## src/rtl/whitening_pkg.sv

```systemverilog
`default_nettype none
// +--------------------------------------------------------------------------+
// | whitening_pkg : shared state encoding, unit-enable bundle and helpers     |
// | for the FastICA whitening sequencer.                       Rev 1.0        |
// +--------------------------------------------------------------------------+
package whitening_pkg;

  typedef enum logic [3:0] {
    ST_IDLE      = 4'd0,
    ST_LOAD      = 4'd1,
    ST_CEN_DRAIN = 4'd2,
    ST_COV       = 4'd3,
    ST_QR_ARM    = 4'd4,
    ST_QR_RUN    = 4'd5,
    ST_MULT1     = 4'd6,
    ST_MULT2     = 4'd7,
    ST_DONE      = 4'd8,
    ST_ERR       = 4'd9
  } state_e;

  typedef struct packed {
    logic busy;
    logic done;
    logic err;
    logic en_mem1;
    logic go_cen;
    logic en_mem2;
    logic go_cov;
    logic go_qr;
    logic en_multi_1;
    logic en_multi_2;
    logic en_mem3;
  } ctrl_t;

  // Counter width must hold the longest timed state length minus one.
  function automatic int calc_cnt_w(input int n_samples, input int n_ch, input int qr_timeout);
    int m;
    m = n_samples;
    if (n_ch * n_ch > m) m = n_ch * n_ch;
    if (qr_timeout > m) m = qr_timeout;
    return $clog2(m) + 1;
  endfunction

  function automatic ctrl_t decode_ctrl(input state_e st);
    ctrl_t c;
    c      = '0;
    c.busy = (st != ST_IDLE) && (st != ST_ERR);
    case (st)
      ST_LOAD: begin
        c.en_mem1 = 1'b1;
        c.go_cen  = 1'b1;
      end
      ST_CEN_DRAIN: c.go_cen = 1'b1;
      ST_COV: begin
        c.go_cen  = 1'b1;
        c.go_cov  = 1'b1;
        c.en_mem2 = 1'b1;
      end
      ST_QR_ARM: begin
        c.go_cov = 1'b1;
        c.go_qr  = 1'b1;
      end
      ST_QR_RUN: c.go_qr = 1'b1;
      ST_MULT1:  c.en_multi_1 = 1'b1;
      ST_MULT2: begin
        c.en_multi_2 = 1'b1;
        c.en_mem3    = 1'b1;
      end
      ST_DONE: c.done = 1'b1;
      ST_ERR:  c.err  = 1'b1;
      default: c = '0;
    endcase
    return c;
  endfunction

endpackage
`default_nettype wire

```

## src/rtl/whitening_stage_timer.sv

```systemverilog
`default_nettype none
// +--------------------------------------------------------------------------+
// | whitening_stage_timer : per-state cycle counter with terminal-count       |
// | strobe against the current state's length or QR timeout.   Rev 1.0        |
// +--------------------------------------------------------------------------+
module whitening_stage_timer
  import whitening_pkg::*;
#(
  parameter int N_SAMPLES  = 128,
  parameter int N_CH       = 4,
  parameter int CEN_LAT    = 1,
  parameter int QR_TIMEOUT = 1024,
  parameter int CNT_W      = 11
) (
  input  logic   clk,
  input  logic   rst,
  input  state_e state_i,
  input  logic   state_chg_i,
  output logic   tc_o
);

  logic [CNT_W-1:0] cnt_q;
  logic [CNT_W-1:0] cnt_d;
  logic [CNT_W-1:0] len_m1;
  logic             timed;

  always_comb begin
    len_m1 = '0;
    timed  = 1'b1;
    case (state_i)
      ST_LOAD, ST_COV, ST_MULT2: len_m1 = CNT_W'(N_SAMPLES - 1);
      ST_CEN_DRAIN:              len_m1 = CNT_W'(CEN_LAT - 1);
      ST_QR_ARM, ST_QR_RUN:      len_m1 = CNT_W'(QR_TIMEOUT - 1);
      ST_MULT1:                  len_m1 = CNT_W'(N_CH * N_CH - 1);
      default:                   timed  = 1'b0;
    endcase
  end

  // Untimed states park the counter at zero so it can never wrap while idle.
  always_comb begin
    cnt_d = cnt_q + CNT_W'(1);
    if (state_chg_i || !timed) cnt_d = '0;
  end

  assign tc_o = timed && (cnt_q == len_m1);

  always_ff @(posedge clk) begin
    if (rst) cnt_q <= '0;
    else     cnt_q <= cnt_d;
  end

endmodule
`default_nettype wire

```

## src/rtl/whitening_sequencer.sv

```systemverilog
`default_nettype none
// +--------------------------------------------------------------------------+
// | whitening_sequencer : control FSM sequencing load, centring, covariance,  |
// | QR handshake and the two whitening multiplies.             Rev 1.0        |
// +--------------------------------------------------------------------------+
module whitening_sequencer
  import whitening_pkg::*;
#(
  parameter int N_SAMPLES  = 128,
  parameter int N_CH       = 4,
  parameter int CEN_LAT    = 1,
  parameter int QR_TIMEOUT = 1024,
  parameter bit MODE_CONT  = 1'b0
) (
  input  logic       CLK_Whitening,
  input  logic       RST_Whitening,
  input  logic       GO_whitening,
  input  logic       New_one,
  input  logic       QR_busy,
  output logic       Whitening_busy,
  output logic       Whitening_done,
  output logic       Whitening_err,
  output logic [3:0] stage_o,
  output logic       En_mem1,
  output logic       GO_cen,
  output logic       En_mem2,
  output logic       GO_cov,
  output logic       GO_QR,
  output logic       En_multi_1,
  output logic       En_multi_2,
  output logic       En_mem3
);

  localparam int CNT_W = calc_cnt_w(N_SAMPLES, N_CH, QR_TIMEOUT);

  state_e state_q;
  state_e state_d;
  ctrl_t  ctrl_q;
  ctrl_t  ctrl_d;
  logic   tc;
  logic   state_chg;

  whitening_stage_timer #(
    .N_SAMPLES  (N_SAMPLES),
    .N_CH       (N_CH),
    .CEN_LAT    (CEN_LAT),
    .QR_TIMEOUT (QR_TIMEOUT),
    .CNT_W      (CNT_W)
  ) u_timer (
    .clk         (CLK_Whitening),
    .rst         (RST_Whitening),
    .state_i     (state_q),
    .state_chg_i (state_chg),
    .tc_o        (tc)
  );

  // Handshake events are tested before the timeout so a late handshake wins.
  always_comb begin
    state_d = state_q;
    case (state_q)
      ST_IDLE:      if (GO_whitening) state_d = ST_LOAD;
      ST_LOAD:      if (tc) state_d = ST_CEN_DRAIN;
      ST_CEN_DRAIN: if (tc) state_d = ST_COV;
      ST_COV:       if (tc) state_d = ST_QR_ARM;
      ST_QR_ARM: begin
        if (QR_busy)  state_d = ST_QR_RUN;
        else if (tc)  state_d = ST_ERR;
      end
      ST_QR_RUN: begin
        if (!QR_busy) state_d = ST_MULT1;
        else if (tc)  state_d = ST_ERR;
      end
      ST_MULT1:     if (tc) state_d = ST_MULT2;
      ST_MULT2:     if (tc) state_d = ST_DONE;
      ST_DONE:      state_d = (MODE_CONT && New_one) ? ST_LOAD : ST_IDLE;
      ST_ERR:       if (GO_whitening) state_d = ST_LOAD;
      default:      state_d = ST_IDLE;
    endcase
  end

  assign state_chg = (state_d != state_q);

  // Outputs are registered from the next state so they align with the state.
  always_comb begin
    ctrl_d = decode_ctrl(state_d);
  end

  always_ff @(posedge CLK_Whitening) begin
    if (RST_Whitening) begin
      state_q <= ST_IDLE;
      ctrl_q  <= '0;
    end else begin
      state_q <= state_d;
      ctrl_q  <= ctrl_d;
    end
  end

  assign stage_o        = state_q;
  assign Whitening_busy = ctrl_q.busy;
  assign Whitening_done = ctrl_q.done;
  assign Whitening_err  = ctrl_q.err;
  assign En_mem1        = ctrl_q.en_mem1;
  assign GO_cen         = ctrl_q.go_cen;
  assign En_mem2        = ctrl_q.en_mem2;
  assign GO_cov         = ctrl_q.go_cov;
  assign GO_QR          = ctrl_q.go_qr;
  assign En_multi_1     = ctrl_q.en_multi_1;
  assign En_multi_2     = ctrl_q.en_multi_2;
  assign En_mem3        = ctrl_q.en_mem3;

endmodule
`default_nettype wire

```

## config.mk

```make
export PLATFORM = asap7
export DESIGN_NAME = whitening_sequencer
export DESIGN_NICKNAME = d
export VERILOG_FILES = /design/src/rtl/whitening_pkg.sv /design/src/rtl/whitening_stage_timer.sv /design/src/rtl/whitening_sequencer.sv
export SDC_FILE = /design/constraint.sdc
export NUM_CORES = 1
export LEC_CHECK = 0
export BUFFER_PORTS_ARGS = -buffer_cell BUFx2_ASAP7_75t_R
export CELL_PAD_IN_SITES_DETAIL_PLACEMENT = 1
export CELL_PAD_IN_SITES_GLOBAL_PLACEMENT = 1
export CORE_ASPECT_RATIO = 1.75
export CORE_UTILIZATION = 49
export CORNER = TC
export DETAILED_ROUTE_END_ITERATION = 10
export HOLD_SLACK_MARGIN = 12.0
export PLACE_DENSITY = 0.93
export SETUP_SLACK_MARGIN = 50.0
export SLEW_MARGIN = 5
export SYNTH_ARGS = -nofsm -noshare
export SYNTH_HDL_FRONTEND = slang
export SYNTH_SLANG_ARGS = --single-unit
```

## constraint.sdc

```tcl
# times in ps, capacitances in fF
create_clock -name CLK_Whitening -period 759 [get_ports CLK_Whitening]
set_clock_uncertainty 20 [all_clocks]
set_input_delay 227.7 -clock CLK_Whitening [delete_from_list [all_inputs] [get_ports CLK_Whitening]]
set_output_delay 227.7 -clock CLK_Whitening [all_outputs]
set_load 2 [all_outputs]
```

==> results of run 1 <==
==> layout make-up <==
type                    count  share of cell area
multi-input cells          97              0.4871
flip-flops and latches     25              0.3226
well taps                  60             0.07742
repair buffers             18             0.05806
inverters                  20             0.04000
clock buffers               3            0.009677
clock inverters             1            0.005161
==> routing by layer <==
| metal | vias to the layer above | global-route usage | part of all wire |
|---|---|---|---|
| M4 | 14 | 0.01373 | 0.042 |
| M5 | 0 | 0.02701 | 0.034 |
| M6 | 0 | 0 | 0 |
| M7 | - | 0 | 0 |
| M3 | 36 | 0.1632 | 0.59 |
| M1 | 537 | - | - |
| M2 | 747 | 0.1241 | 0.33 |
==> worst max-delay path, stage by stage (launching register included) <==
cell      delay (ps)
DFFHQNx1         106
INVx1             51
BUFx2             37
==> path summary, 6_finish.rpt <==
path         slack [ps]              from  depth (start not counted)          endpoint
min                  49  u_timer.cnt_q[6]                          2  u_timer.cnt_q[6]
min reg2reg          49  u_timer.cnt_q[6]                          2  u_timer.cnt_q[6]
max reg2reg         335        stage_o[3]                          7        En_multi_1
max                 262        stage_o[3]                          2        stage_o[3]
==> power by group through the flow <==
stage | clock network [mW] | registers (mW) | logic, mW
after floorplan | 0 | 0.0431 | 0.0163
after global placement | 0 | 0.0439 | 0.0174
after detailed placement | 0 | 0.0440 | 0.0180
after CTS | 0.0187 | 0.0421 | 0.0181
after global routing | 0.0198 | 0.0422 | 0.0189
final | 0.0186 | 0.0421 | 0.0179
==> cells by family (layout without fill, tap and decap cells) <==
group	count (synthesis)	count (layout)	synth area share
xor gates and xnor gates	4	4	0.03240
DFF	25	25	0.3682
AOI/OAI and AO/OA	29	29	0.1966
and+or+nand+nor	64	64	0.3270
buffers and inverters	27	42	0.07585
==> synth_stat cells, types with 3 or more instances <==
master	instances	area [µm²]
AND2x2	11	0.9623
XOR2x2	3	0.4811
AND3x1	11	0.9623
DFFHQNx1	25	7.290
OR2x2	5	0.4374
AND3x2	6	0.6124
OA21x2	4	0.4082
AND2x4	4	0.5832
AOI22x1	3	0.4374
OR3x1	3	0.2624
NAND3x1	3	0.4811
NOR2x1	4	0.3499
BUFx2	5	0.3645
AND4x1	3	0.3062
AO21x1	5	0.4374
INVx1	18	0.7873
NAND2x1	6	0.5249
OA211x2	4	0.4666
==> impl_metrics.yaml, run 1 <==
sta:
  setup_viol: 0
  setup_ws_ps: 262.2
  fmax_mhz: 2013
  layout_min_cycle_time_ps: 496.8
  setup_tns_ps: 0
  worstMarginPinSlew_ps: 115.3
  fin_hold_ws_ps: 48.58
  drv_slew: 0
  hold_violations: 0
  fin_crit_sh: 0.6546
  rsz0062_at_grt: "false"
  max-slew-margin-rel: 0.6397
clock_tree:
  ctsRootBufferMaster: "BUFx2"
  cts.hold.buffers_added: 0
  cts_resized: 0
  cts_setup_buffers: 0
  cts_tree: "built"
  clk_pin_slew_ps: 49
  clockBufferDepth: 2
  numCtsBuffers: 3
  cts.htree.levels: 1
  cts.sinks: 25
  insertion_delay_ps: 54
drt:
  routed_wl_um: 377
  drc_errors: 0
  route.m4.wl_um: 16
  ant_nets: 0
  vias_per_cell: 5.955
  routedWlPerCell_um: 1.683
  vias: 1334
  initialDrtViolationCount: 26
  wl_m2_um: 124
  dr.pass1.iters: 2
  m3_length_um: 222
cells_and_area:
  area_growth_pct: 14.14
  mostFrequentLayoutCells: "DFFHQNx1 (25), BUFx2 (21), INVx1 (18)"
  ff_latch_area_um2: 7.290
  largest_reg_flops: 11
  diodes: 0
  final_common_cell: "DFFHQNx1"
  fillers: 296
  multi_input_area_um2: 11.01
  nNetsFinal: 170
  final_cell_count_no_fill: 224
  drive_above_1_share: 0.4268
  final_area_um2: 22.60
  largest-register: "u_timer.cnt_q"
  final_core_util: 0.5871
power:
  p_clk_frac: 0.237
  p_leak_nw: 20.67
  p_comb_frac: 0.228
  p_seq_frac: 0.535
  peakVddDrop_mv: 1.314
  intPower_mw: 0.05381
  switchingPower_mw: 0.02485
  power_density_nw_per_um2: 3481
  switching_share: 0.3158
  total_power_mw: 0.07868
global_route:
  grt-ovfl-total: 0
  grt_pass1_vias: 1326
  grt_max_degree: 17
  grt_pass1_wl_um: 610
  grt_usage: 0.06918
place:
  placed_area_um2: 22.26
  dp_slack_ps: 282.5
  placed_cells: 220
  io_buffers: 18
  hpwl_um: 299.5
  gp_congestion: 0.5342
synthesis:
  synthCells: 149
  syn_nets: 154
  ys.flop_type: "DFFHQNx1"
  synth-seq-area-share: 0.3682
  syn_area_per_cell_um2: 0.1329
  yosysUniqueCellTypes: 37
  yosysWarnings: 1
  ys_ff_latch: 25
  synth_area_um2: 19.80
  synthArstFlopShare: 0
flow_run:
  cap_violations: 0
setup_path:
  path_class: "reg -> out"
  startpoint_type: "register"
  crit_fanout: 13
  endpoint_kind: "output pin"
  cp_data_arrival_time_ps: 249
  required_ps: 511
die:
  start_util: 0.5144
  dieArea_um2: 70.83
  die_w_um: 6.805
  core.rowCount: 30
  ios: 20
  core_um2: 38.49
  die_h_um: 10.41
min_path:
  hold_path_class: "reg -> reg"
run_status:
  status: "completed"
(Power assumes the default switching activity.)
==> run 2, diff against run 1 <==
--- a/config.mk
+++ b/config.mk
@@ -9,11 +9,11 @@
 export CELL_PAD_IN_SITES_DETAIL_PLACEMENT = 1
 export CELL_PAD_IN_SITES_GLOBAL_PLACEMENT = 1
 export CORE_ASPECT_RATIO = 1.75
-export CORE_UTILIZATION = 49
+export CORE_UTILIZATION = 45
 export CORNER = TC
 export DETAILED_ROUTE_END_ITERATION = 10
 export HOLD_SLACK_MARGIN = 12.0
-export PLACE_DENSITY = 0.93
+export PLACE_DENSITY = 0.87
 export SETUP_SLACK_MARGIN = 50.0
 export SLEW_MARGIN = 5
 export SYNTH_ARGS = -nofsm -noshare
==> constraint.sdc (replaced) <==
# times in ps, capacitances in fF
create_clock -name CLK_Whitening -period 500 [get_ports CLK_Whitening]
set_clock_uncertainty 20 [all_clocks]
set_input_delay 150 -clock CLK_Whitening [delete_from_list [all_inputs] [get_ports CLK_Whitening]]
set_output_delay 150 -clock CLK_Whitening [all_outputs]
set_load 2 [all_outputs]
==> run 2 against run 1 <==
Clock power up 140%. Cell count rose by 1.8%. Sequential power rose by 52%. Flip-flop and latch count stayed put. Total power rose by 74%. Core utilization is 5.0 points lower. Combinational power is 53% higher. Die area increased by 6.7%. Non-clock buffer count unchanged. Routed wire length is 5.0% lower. Cell area is 1.9% higher. Largest power group unchanged.
==> impl_metrics.yaml, run 2 (synthesis gave the netlist of run 1 again) <==
cells_and_area:
  mostFrequentLayoutCells: "DFFHQNx1 (25), BUFx2 (21), INVx1 (18)"
  diodes: 0
  nNetsFinal: 170
  fillers: 296
  largest_reg_flops: 11
  final_common_cell: "DFFHQNx1"
  largest-register: "u_timer.cnt_q"
  drive_above_1_share: 0.4268
  area_growth_pct: 16.35
clock_tree:
  ctsRootBufferMaster: "BUFx2"
  insertion_delay_ps: 52
  clockBufferDepth: 2
  cts.htree.levels: 1
  numCtsBuffers: 3
  cts_resized: 0
  cts.sinks: 25
  cts_setup_buffers: 0
  clk_pin_slew_ps: 46
  cts.hold.buffers_added: 0
  cts_tree: "built"
setup_path:
  r2r_cells: 7
  regToRegEndpoint: "GO_cov"
  crit_fanout: 13
  required_ps: 519
  regToRegSetupSlack_ps: 80
  path_class: "reg -> reg"
  crit_path_start: "stage_o[3]"
  r2r-start: "stage_o[3]"
  endpoint_kind: "register"
  cp_data_arrival_time_ps: 439
  startpoint_type: "register"
  cp-endpoint: "GO_cov"
global_route:
  grt_max_degree: 16
  grt_pass1_wl_um: 589
  grt_pass1_vias: 1347
  grt-ovfl-total: 0
  grt_usage: 0.06039
place:
  dp_slack_ps: 87.80
  io_buffers: 18
  gp_congestion: 0.4893
  hpwl_um: 289.9
min_path:
  hold_path_class: "reg -> reg"
  whs_path_depth: 2
die:
  die_w_um: 7.014
  die_h_um: 10.78
  dieArea_um2: 75.58
  ios: 20
  core.rowCount: 32
  start_util: 0.4613
  core_um2: 42.92
power:
  intPower_mw: 0.09996
  peakVddDrop_mv: 3.398
  p_seq_frac: 0.468
  power_density_nw_per_um2: 5931
  p_leak_nw: 21.23
  switchingPower_mw: 0.03665
  p_clk_frac: 0.332
  switching_share: 0.2682
  p_comb_frac: 0.200
drt:
  vias_per_cell: 5.811
  routed_wl_um: 358
  ant_nets: 0
  initialDrtViolationCount: 11
  vias: 1325
  dr.pass1.iters: 2
  drc_errors: 0
  routedWlPerCell_um: 1.570
run_status:
  status: "completed"
sta:
  rsz0062_at_grt: "false"
  max-slew-margin-rel: 0.6479
  fmax_mhz: 2382
  layout_min_cycle_time_ps: 419.7
  setup_viol: 0
  setup_tns_ps: 0
  setup_ws_ps: 80.26
  hold_violations: 0
  drv_slew: 0
  worstMarginPinSlew_ps: 112.7
  fin_crit_sh: 0.8395
flow_run:
  cap_violations: 0
-- run 2: power by group through the flow --
stage / combinational [mW] / clock (mW) / sequential [mW]
final: 0.0274 / 0.0454 / 0.0639
after global routing: 0.0284 / 0.0471 / 0.0641
after CTS: 0.0274 / 0.0458 / 0.0639
after detailed placement: 0.0273 / 0 / 0.0667
after global placement: 0.0267 / 0 / 0.0667
after floorplan: 0.0248 / 0 / 0.0654
-- run 2: cell type report --
type / instances / area [µm²] / share of cell area
Multi-Input combinational cell: 97 / 11.01 / 0.4778
Clock buffer: 4 / 0.6561 / 0.02848
Tap cell: 64 / 1.866 / 0.08101
Inverter: 20 / 0.9040 / 0.03924
Sequential cell: 25 / 7.290 / 0.3165
Timing Repair Buffer: 18 / 1.312 / 0.05696
-- run 2: how the worst min path moves through the flow --
stage	slack, ps	endpoint	start
after floorplan	48	u_timer.cnt_q[4]	u_timer.cnt_q[4]
after global placement	50	u_timer.cnt_q[6]	u_timer.cnt_q[6]
after detailed placement	51	u_timer.cnt_q[4]	u_timer.cnt_q[4]
after CTS	50	u_timer.cnt_q[4]	u_timer.cnt_q[4]
after global routing	52	u_timer.cnt_q[6]	u_timer.cnt_q[6]
final	49	u_timer.cnt_q[6]	u_timer.cnt_q[6]
-- run 2: worst max-delay path: stages (launching register included) --
cell and delay (ps):
DFFHQNx1 105, INVx1 49, OR4x1 45, AO221x1 48, AOI21x1 42, OAI22x1 37, NOR3x1 26, AO32x1 31
-- run 2: through the flow --
step / instances / instance area (µm²) / util / power, mW / hold WS, ps
4_1_cts: 228 / 23.04 / 0.5367 / 0.1371 / 49.66
2_1_floorplan: 149 / 19.80 / - / 0.09017 / 47.60
3_3_place_gp: 224 / 22.38 / 0.5214 / 0.09338 / 49.72
6_report: 228 / 23.04 / 0.5367 / 0.1366 / 49.25
5_1_grt: 228 / 23.04 / 0.5367 / 0.1396 / 52.29
3_5_place_dp: 224 / 22.38 / 0.5214 / 0.09399 / 51.47
-- run 2: layer usage --
metal	GRT usage	share of wire	wire length, µm	vias up
M2	0.1016	0.32	113	738
M6	0	0	0	0
M1	-	-	-	537
M5	0.02291	0.036	13	0
M4	0.01485	0.047	17	13
M7	0	0	0	-
M3	0.1490	0.59	213	37
==> run 3, diff against run 2 <==
==> constraint.sdc (replaced) <==
# times in ps, capacitances in fF
create_clock -name CLK_Whitening -period 400 [get_ports CLK_Whitening]
set_clock_uncertainty 20 [all_clocks]
set_input_delay 120 -clock CLK_Whitening [delete_from_list [all_inputs] [get_ports CLK_Whitening]]
set_output_delay 120 -clock CLK_Whitening [all_outputs]
set_load 2 [all_outputs]
==> run 3 against run 2 <==
Critical path depth unchanged. Global-route usage is 1.1 points higher. Cell count rose by 7.9%. Cell area rose by 6.5%. Sequential share of layout area fell by 1.7 points. Sequential power up 25%. Total power increased by 16%.
==> impl_metrics.yaml, run 3 (synthesis gave the netlist of run 1 again) <==
cells_and_area:
  nNetsFinal: 188
  largest_reg_flops: 11
  final_core_util: 0.5713
  area_growth_pct: 23.86
  drive_above_1_share: 0.5055
  diodes: 0
  mostFrequentLayoutCells: "DFFHQNx1 (22), BUFx2 (21), INVx1 (18)"
  final_cell_count_no_fill: 246
  largest-register: "u_timer.cnt_q"
  final_area_um2: 24.52
  final_common_cell: "DFFHQNx1"
sta:
  rsz0062_at_grt: "true"
  fin_hold_ws_ps: 49.36
  setup_viol: 0
  worstMarginPinSlew_ps: 68.48
  setup_tns_ps: 0
  max-slew-margin-rel: 0.7860
  hold_violations: 0
  setup_ws_ps: 39.17
  fmax_mhz: 2771
  drv_slew: 0
  layout_min_cycle_time_ps: 360.8
  fin_crit_sh: 0.9021
die:
  core_um2: 42.92
  ios: 20
  dieArea_um2: 75.58
  die_h_um: 10.78
  core.rowCount: 32
  die_w_um: 7.014
  start_util: 0.4613
clock_tree:
  cts.sinks: 25
  cts_tree: "built"
  cts.htree.levels: 1
  clk_pin_slew_ps: 43
  insertion_delay_ps: 51
  numCtsBuffers: 3
  clockBufferDepth: 2
  cts.hold.buffers_added: 0
  ctsRootBufferMaster: "BUFx2"
drt:
  initialDrtViolationCount: 4
  dr.pass1.iters: 2
  m3_length_um: 261
  drc_errors: 0
  vias_per_cell: 5.764
  routedWlPerCell_um: 1.724
  wl_m2_um: 130
  ant_nets: 0
  route.m4.wl_um: 20
  routed_wl_um: 424
  vias: 1418
power:
  p_clk_frac: 0.258
  power_density_nw_per_um2: 6469
  peakVddDrop_mv: 3.345
  p_comb_frac: 0.239
  switching_share: 0.2900
  p_leak_nw: 24.75
  total_power_mw: 0.1586
  intPower_mw: 0.1126
  switchingPower_mw: 0.04601
  p_seq_frac: 0.503
setup_path:
  path_delay_family: "simple AND/OR/NAND/NOR gates"
  startpoint_type: "register"
  crit_top_cell: "OR3x2"
  crit_slowest_cell: "DFFHQNx1"
  endpoint_kind: "register"
  required_ps: 420
  path_class: "reg -> reg"
  r2r-start: "u_timer.cnt_q[2]"
  crit_path_cell_trace: "OR5x1 -> OR3x2 -> OR3x2 -> AOI21x1 -> OAI22x1 -> INVx1 -> OA211x2"
  crit_fanout: 6
  cp_data_arrival_time_ps: 381
  path_buf_inv: 1
  critical_path.max_stage_delay_ps: 70
  regToRegSetupSlack_ps: 39
  regToRegEndpoint: "GO_cen"
  critical_path_depth: 7
  r2r_cells: 7
place:
  hpwl_um: 314
  io_buffers: 18
  gp_congestion: 0.4869
  placed_area_um2: 23.05
  dp_slack_ps: 27.08
  placed_cells: 231
flow_run:
  cap_violations: 0
global_route:
  m4_usage: 0.01980
  top_usage_layer: "M3"
  grt_pass1_vias: 1466
  groute.layer.m2.usage: 0.1061
  grt-ovfl-total: 0
  grt_pass1_wl_um: 669
  grt_usage: 0.07121
  grt_max_degree: 15
  grtUsagem3: 0.1903
min_path:
  worstHoldEndpoint: "u_timer.cnt_q[6]"
  whs_path_depth: 2
  hp-start: "u_timer.cnt_q[6]"
  hold_path_class: "reg -> reg"
run_status:
  status: "completed"
[run 3: worst max path at each step]
stage / from / to / slack, ps
floorplan: u_timer.cnt_q[0] / En_multi_1 / 30
global placement: u_timer.cnt_q[1] / GO_cov / 31
detailed placement: u_timer.cnt_q[1] / GO_cov / 27
CTS: u_timer.cnt_q[2] / GO_cen / 41
global route: stage_o[0] / Whitening_busy / 32
finish: u_timer.cnt_q[2] / GO_cen / 39
[run 3: final cells by class]
cell class                 count  area, µm²
fill                         321      18.40
multi-input combinational     98      11.20
sequential                    25      7.334
timing repair buffer          35      2.799
tap                           64      1.866
inverter                      20     0.9040
clock buffer                   4     0.4228
[run 3: what timing repair did]
action,4_1_cts,5_1_grt
pin swaps,5,3
setup buffers,7,3
resized for setup,4,0
setup endpoints to repair,20,21
cloned,1,0
[run 3: layer usage]
layer | up-vias | share of wire
M7 | - | 0
M6 | 0 | 0
M4 | 15 | 0.047
M3 | 47 | 0.62
M1 | 576 | -
M2 | 780 | 0.31
M5 | 0 | 0.026
[run 3: power by group through the flow]
stage	Sequential (mW)	Clock [mW]	Combinational, mW
floorplan	0.0817	0	0.0310
global placement	0.0830	0	0.0345
detailed placement	0.0832	0	0.0352
CTS	0.0799	0.0411	0.0376
global route	0.0800	0.0429	0.0393
finish	0.0798	0.0409	0.0380
[run 3: worst min-delay path, cell delays in order (launching register included)]
cell and delay, ps:
DFFHQNx1 62, NAND2x1 11, AND3x2 17
